### src/rtl/id_operand_stage.sv
// id_operand_stage: decode/operand stage between instruction fetch and EX.
// It owns the 32-entry register file and decodes the fetched instruction.
// It selects the rs/rt operands, with mem-stage load forwarding on code 2.
// It then registers a single operand bundle for EX.
//
// Opcode encodings used by this stage:
//   STALL = 6'h3F, LDW = 6'h23, SDW = 6'h2B, BEQ = 6'h04, JUMP = 6'h02.
//   Every other opcode is treated as a register-type instruction.
//
// Optional feature macro: ID_WB_BYPASS_EN.
//   Defined: a writeback in the same cycle as the read of that register
//   supplies the operand value directly.
//   Undefined: the operand is the old RF value.
module id_operand_stage #(
   parameter int DATA_W = 32,
   parameter int IMM_W  = 16
) (
   input  logic              clk,
   input  logic              rst_n,
   input  logic [31:0]       instr_in,
   input  logic [31:0]       pc_in,
   input  logic [2:0]        ld_rs,
   input  logic [2:0]        ld_rt,
   input  logic [DATA_W-1:0] mem_ld_data,
   input  logic              wb_we,
   input  logic [4:0]        wb_addr,
   input  logic [DATA_W-1:0] wb_data,
   input  logic              ex_kill,
   output logic              ex_valid,
   output logic [5:0]        ex_opcode,
   output logic [4:0]        ex_rwd,
   output logic [DATA_W-1:0] ex_op_a,
   output logic [DATA_W-1:0] ex_op_b,
   output logic [DATA_W-1:0] ex_imm,
   output logic [31:0]       ex_pc
);

   localparam logic [5:0] OP_STALL = 6'h3F;
   localparam logic [5:0] OP_LDW   = 6'h23;
   localparam logic [5:0] OP_SDW   = 6'h2B;
   localparam logic [5:0] OP_BEQ   = 6'h04;
   localparam logic [5:0] OP_JUMP  = 6'h02;
   localparam logic [2:0] LD_FWD_MEM = 3'd2;

   logic [DATA_W-1:0] rf [32];

   logic [5:0]               opcode_p0;
   logic                     bubble_p0;
   logic                     no_rwd_p0;
   logic                     rt_hi_p0;
   logic [4:0]               rwd_p0;
   logic [4:0]               rs_p0;
   logic [4:0]               rt_p0;
   logic [2:0]               ld_rs_p0;
   logic [2:0]               ld_rt_p0;
   logic signed [DATA_W-1:0] op_a_p0;
   logic signed [DATA_W-1:0] op_b_p0;
   logic signed [DATA_W-1:0] imm_p0;

   // Sign-extend the instruction immediate field to operand width.
   function automatic logic signed [DATA_W-1:0] sign_ext_imm(input logic [IMM_W-1:0] imm);
      return {{(DATA_W-IMM_W){imm[IMM_W-1]}}, imm};
   endfunction

   // Operand priority: load forward, then r0 constant, then (optional) wb bypass, then RF.
   function automatic logic signed [DATA_W-1:0] select_operand(
      input logic [2:0]        code,
      input logic [4:0]        idx,
      input logic [DATA_W-1:0] rf_val,
      input logic              we,
      input logic [4:0]        waddr,
      input logic [DATA_W-1:0] wdata,
      input logic [DATA_W-1:0] ld_data
   );
      logic signed [DATA_W-1:0] res;
      res = rf_val;
      if (code == LD_FWD_MEM) begin
         res = ld_data;
      end else if (idx == 5'd0) begin
         res = '0;
      end else begin
`ifdef ID_WB_BYPASS_EN
         if (we && (waddr == idx)) res = wdata;
`else
         if (we && (waddr == idx) && 1'b0) res = wdata;
`endif
      end
      return res;
   endfunction

   // Decode fields and pick operands for the instruction being captured.
   always_comb begin
      opcode_p0 = instr_in[31:26];
      bubble_p0 = (opcode_p0 == OP_STALL) || ex_kill;
      no_rwd_p0 = (opcode_p0 == OP_SDW) || (opcode_p0 == OP_BEQ) || (opcode_p0 == OP_JUMP);
      rt_hi_p0  = (opcode_p0 == OP_SDW) || (opcode_p0 == OP_BEQ) || (opcode_p0 == OP_LDW);
      rwd_p0    = no_rwd_p0 ? 5'd0 : instr_in[25:21];
      rs_p0     = instr_in[20:16];
      rt_p0     = rt_hi_p0 ? instr_in[25:21] : instr_in[15:11];
      // Fetch reports 0 for JUMP already; masking here keeps a stray code harmless.
      ld_rs_p0  = (opcode_p0 == OP_JUMP) ? 3'd0 : ld_rs;
      ld_rt_p0  = (opcode_p0 == OP_JUMP) ? 3'd0 : ld_rt;
      op_a_p0   = select_operand(ld_rs_p0, rs_p0, rf[rs_p0], wb_we, wb_addr, wb_data, mem_ld_data);
      op_b_p0   = select_operand(ld_rt_p0, rt_p0, rf[rt_p0], wb_we, wb_addr, wb_data, mem_ld_data);
      imm_p0    = sign_ext_imm(instr_in[IMM_W-1:0]);
   end

   // Register file: writeback commits regardless of kill; r0 is never written.
   always_ff @(posedge clk) begin
      if (!rst_n) begin
         for (int i = 0; i < 32; i++) rf[i] <= '0;
      end else if (wb_we && (wb_addr != 5'd0)) begin
         rf[wb_addr] <= wb_data;
      end
   end

   // ---- stage boundary p0 -> EX bundle ----
   // Capture the operand bundle, or a bubble when stalled or killed.
   always_ff @(posedge clk) begin
      if (!rst_n) begin
         ex_valid  <= 1'b0;
         ex_opcode <= OP_STALL;
         ex_rwd    <= 5'd0;
         ex_op_a   <= '0;
         ex_op_b   <= '0;
         ex_imm    <= '0;
         ex_pc     <= '0;
      end else if (bubble_p0) begin
         ex_valid  <= 1'b0;
         ex_opcode <= OP_STALL;
         ex_rwd    <= 5'd0;
         ex_op_a   <= '0;
         ex_op_b   <= '0;
         ex_imm    <= '0;
         ex_pc     <= pc_in;
      end else begin
         ex_valid  <= 1'b1;
         ex_opcode <= opcode_p0;
         ex_rwd    <= rwd_p0;
         ex_op_a   <= op_a_p0;
         ex_op_b   <= op_b_p0;
         ex_imm    <= imm_p0;
         ex_pc     <= pc_in;
      end
   end

endmodule

### config.mk
export PLATFORM = ihp-sg13g2
export DESIGN_NAME = id_operand_stage
export DESIGN_NICKNAME = d
export VERILOG_FILES = /design/src/rtl/id_operand_stage.sv
export SDC_FILE = /design/constraint.sdc
export NUM_CORES = 2
export LEC_CHECK = 0
export ABC_AREA = 0
export BUFFER_PORTS_ARGS = -buffer_cell sg13g2_buf_2
export CELL_PAD_IN_SITES_DETAIL_PLACEMENT = 1
export CELL_PAD_IN_SITES_GLOBAL_PLACEMENT = 1
export CORE_ASPECT_RATIO = 0.6
export CORE_MARGIN = 17
export CORE_UTILIZATION = 51
export CTS_CLUSTER_DIAMETER = 150
export DETAILED_ROUTE_END_ITERATION = 10
export PLACE_DENSITY = 0.84
export RECOVER_POWER = 100
export SYNTH_ARGS = -nofsm -noshare
export SYNTH_HDL_FRONTEND = slang
export SYNTH_SLANG_ARGS = --single-unit
### constraint.sdc
create_clock -name clk -period 1.6 [get_ports clk]
set_input_delay 0 -clock clk [delete_from_list [all_inputs] [get_ports clk]]
set_output_delay 0 -clock clk [all_outputs]
set_load 0.01 [all_outputs]
Word level (Yosys, flattened, before mapping)

Memory sizes are Yosys's and may differ from the RTL's.
Index checks and enable logic that the tools add are counted.

Bits in registers: 124
Latch bits: 0
Memory bits (writable): 1024
Memory bits (read-only): 0
Bits of input ports: 143
Memories: 1

Memory list:

| memory | words | width | read ports | clocked after memory_dff | write ports | RTL line | text |
|---|---|---|---|---|---|---|---|
| rf     | 32    | 32    | 2          | 0                        | 32          | 45       | `logic [DATA_W-1:0] rf [32];` |

Add/subtract/negate cells: 0
Multipliers: 0
Div/mod/pow operators: 0
Order comparisons: 0
Eq/ne operators: 7
Shift-type cells: 0
Mux-type cells: 15
Bitwise operators: 1
Reductions and logical operators: 11

Operators by type and width:

| kind                 | count |
|---|---|
| $mux W32             | 5 |
| $reduce_or A32 Y1    | 1 |
| $eq A6 B6 Y1 const B | 3 |
| $logic_not A5 Y1     | 2 |
| $mux W5              | 2 |
| $eq A3 B2 Y1 const B | 2 |
| $eq A6 B2 Y1 const B | 1 |
| $eq A6 B3 Y1 const B | 1 |
| $mux W1              | 6 |
| $mux W3              | 2 |
| $reduce_bool A5 Y1   | 1 |
| $logic_or A1 B1 Y1   | 4 |
| $reduce_or A3 Y1     | 1 |
| $reduce_or A2 Y1     | 1 |
| $logic_and A1 B1 Y1  | 1 |
| $not A1 Y1           | 1 |

Longest topological paths before layout

Word-level depth: 7
Mapped depth: 14

Worst setup path after synthesis

No wires, ideal clock.

Kind: input -> register
Start: input port instr_in[29]
End: register ex_op_b[25]
Data arrival time: 1.293 ns
Data required time: 1.464 ns
Slack: 0.171 ns
Stages on the path: 12
Buffers on the path: 5
Path through: buf_8 > nor3_2 > and3_2 > buf_8 > nor3_1 > buf_4 > nor2_2 > buf_4 > buf_8 > mux4_1 > a221oi_1 > a221oi_1

Longest elaborated chain between the ends: 7
Elaborated cells on any way between the ends: 16
Those cells by class: eq/ne (6); mux (4); reduce/logical (5); memory (1)

Ends and longest elaborated chain:

| item                                                | RTL line | text |
|---|---|---|
| start, declared                                     | 20       | `input logic [31:0] instr_in,` |
| $eq A6 B6 Y1 or $eq A6 B3 Y1 (tied branches)        | 96       | `rt_hi_p0 = (opcode_p0 == OP_SDW) \|\| (opcode_p0 == OP_BEQ) \|\| (opcode_p0 == OP_LDW);` |
| $logic_or A1 B1 Y1 (2 in a row)                     | 96       |  |
| $mux W5                                             | 99       | `rt_p0 = rt_hi_p0 ? instr_in[25:21] : instr_in[15:11];` |
| $mem_v2 Z32 W32 or $logic_not A5 Y1 (tied branches) | -        |  |
| $mux W32                                            | 79       | `end else if (idx == 5'd0) begin` |
| $mux W32                                            | 77       | `if (code == LD_FWD_MEM) begin` |
| end signal, assigned                                | 141      | `ex_op_b <= op_b_p0;` |
| end, declared                                       | 33       | `output logic [DATA_W-1:0] ex_op_b,` |

Several ways; a longest one is shown, not always the timed one.
A chain may end at the register's enable or synchronous reset.

==> flow_summary.json <==
{
  "min_path_type": "in -> reg",
  "metal4_length_um": 49850,
  "antenna_left": 0,
  "status": "finished with violations",
  "yosysWarnings": 1,
  "yosys.area.top_type": "dfrbpq_1",
  "cts_tree": "built",
  "root_buffer": "buf_16",
  "nWellTaps": 0,
  "required_ns": 1.89,
  "cp_slowest_stage_delay_ns": 0.39,
  "core_area_mm2": 0.2265,
  "finalMaxSlewViolations": 0,
  "fanout_violations": 1,
  "synthCells": 6727,
  "htree_levels": 5,
  "cts_buffers": 189,
  "drt-initial-drc-count": 7560,
  "wire_per_inst_um": 47.30,
  "critPathCaptureType": "flop",
  "cp_slowest_cell": "buf_1",
  "worst_pin_slew_ns": 0.5576,
  "place_ws_ns": -0.6198,
  "crit_type": "in -> reg",
  "dieArea_mm2": 0.2642,
  "peakVddDrop_v": 0.02619,
  "power_uw": 72440,
  "synth_seq_cells": 1116,
  "mostFrequentLayoutCells": "nand2_1, o21ai_1, dfrbpq_1, tiehi, buf_1",
  "worstPathMaxFanout": 8,
  "grt_max_degree": 17,
  "dp_hpwl_um": 298100,
  "place_congestion": 0.5553,
  "drt-total-wl_um": 430700,
  "p_leak_uw": 4.925,
  "drt-metal2-wl_um": 195100,
  "cts_buffer_depth": 4,
  "die_y_um": 405.0,
  "fin_area_mm2": 0.1479,
  "port_buffers": 282,
  "ioPinCount": 283,
  "metal3_length_um": 182200,
  "first_pass_iters": 5,
  "finalHoldViolCount": 0,
  "yosysUniqueCellTypes": 36,
  "skew_ns": 0.03019,
  "stdcell_count": 9106,
  "ys_seq_area_share_pct": 46.73,
  "startpoint_type": "primary input",
  "cp.arrival_ns": 1.99,
  "top_layer": "Metal5",
  "maxCapViolations": 0,
  "drive_gt1_share_pct": 9.940,
  "crit_family": "buffers and inverters",
  "grt_overflow": 0,
  "drc_errors": 0,
  "start_util_pct": 51.65,
  "grt_pass1_vias": 64750,
  "vias": 66790,
  "min_period_ns": 1.701,
  "place_area_mm2": 0.1377,
  "clock_sinks": 1116,
  "synth_top_cells_by_area": "dfrbpq_1, mux4_1, nand2_1",
  "worstPathCellList": "dlygate4sd3_1, buf_1, nor3_1, buf_1, nand3b_1, buf_1, buf_2, buf_1, nand3_1, o21ai_1",
  "finalSetupViolCount": 114,
  "netlist_area_mm2": 0.1170,
  "grt_first_pass_wirelength_um": 600100,
  "insertion_delay_ns": 0.45,
  "clkSlewWorstSetupHoldPaths_ns": 0.03,
  "numPlacedInstances": 8722,
  "fin_nets": 9237,
  "syn-mean-instance-area_um2": 17.39,
  "antenna_found_initial": 10,
  "fin_crit_sh_pct": 106.3,
  "synthToLayoutAreaGrowth_pct": 26.42,
  "layout_commonest_cell": "nand2_1",
  "p_per_area_mw_per_mm2": 489.8,
  "netlist.area_leader.share_pct": 46.73,
  "maxSlewHeadroom_pct": 77.76,
  "crit_buf_inv": 6,
  "violations": "max-fanout violations, negative setup slack",
  "dieWidth_um": 652.3,
  "synth-main-ff-cell": "dfrbpq_1",
  "cts_setup_buffers": 0,
  "num_rows": 97,
  "fmax_mhz": 587.7,
  "avgViaCountPerCell": 7.335,
  "setup_ws_ns": -0.1014,
  "grtUsageTotal_pct": 20.08,
  "worst_path_most_repeated_cell": "buf_1"
}
layout make-up:
type | count | area [um2]
tie | 1116 | 8099
inverter | 110 | 598.8
clock inverter | 1 | 10.89
fill | 14030 | 78610
clock buffer | 201 | 9117
timing repair buffer | 1905 | 21430
multi-input combinational | 4656 | 53960
antenna | 1 | 5.443
sequential | 1116 | 54670
where the power goes:
group | total [uW] | switching [uW] | internal (uW)
clock | 28300 | 10000 | 18300
sequential | 38300 | 156 | 38100
combinational | 5840 | 3110 | 2720
total | 72400 | 13300 | 59100
flip-flops by register name (all words and copies together) (netlist names):
name and flops:
ex_valid 1, ex_imm 16, ex_opcode 6, rf 992, ex_op_b 32, ex_rwd 5, ex_op_a 32, ex_pc 32
timing repair:
action	CTS	global route
pin swaps	0	1
hold buffers	180	1
setup endpoints to repair	2	49
resized for setup	1	23
hold endpoints to repair	838	1
cell families (layout without fill, tap and decap cells):
family,Yosys count,count (layout),synth area share (%)
AOI/OAI and AO/OA,1632,1632,13.97
buffers and inverters,954,2217,7.151
DFF,1116,1116,46.73
muxes,538,538,15.68
other,1,1117,0.006204
and+or+nand+nor,2486,2486,16.46
through the flow:
stage	setup TNS, ns	hold WS, ns	util, %
after floorplan	0	0.08654	-
after global placement	-7.762	0.1504	60.75
after detailed placement	-11.79	0.1511	60.78
after CTS	0	0.0002218	66.10
after global routing	-0.1088	0.002587	65.29
final	-3.171	0.1033	65.29
worst register-to-register path, stage by stage (launching register included):
cell and delay [ns]:
dfrbpq_1 0.21, mux4_1 0.19, nor2b_1 0.14, a21oi_1 0.06, o21ai_1 0.18, mux2_1 0.25, a22oi_1 0.13, nor2_1 0.13
buf_8 0.11
layer usage:
metal   GRT usage, %  vias to the layer above
Metal2         47.09                    32710
Metal1             -                    28580
Metal4         3.856                      302
Metal5        0.3108                        -
Metal3         30.88                     5201
synth_stat cells (16+ instances only):
cell type     n
buf_1       550
a221oi_1    181
and3_1       35
a21oi_1      67
or2_1        27
dfrbpq_1   1116
buf_4        45
mux4_1      430
inv_1       110
nand4_1      16
nand2b_1     22
and4_1       34
mux2_1      108
a21o_1       79
nor2b_1      38
and2_1       58
nand3_1     170
buf_2       197
a22oi_1     150
buf_8        47
nand2_1    1970
o21ai_1    1155
nor2_1       84
worst paths after layout:
kind	from	to	slack, ns	cells past startpoint
worst max register to register	rf[13][1]	ex_op_a[1]	0.07	8
worst min-delay path	pc_in[16]	ex_pc[16]	0.10	3
worst max-delay path	wb_addr[4]	rf[5][25]	-0.10	10
worst min register to register	rf[23][19]	rf[23][19]	0.31	2
No activity file was read; power rests on OpenSTA's default activity.
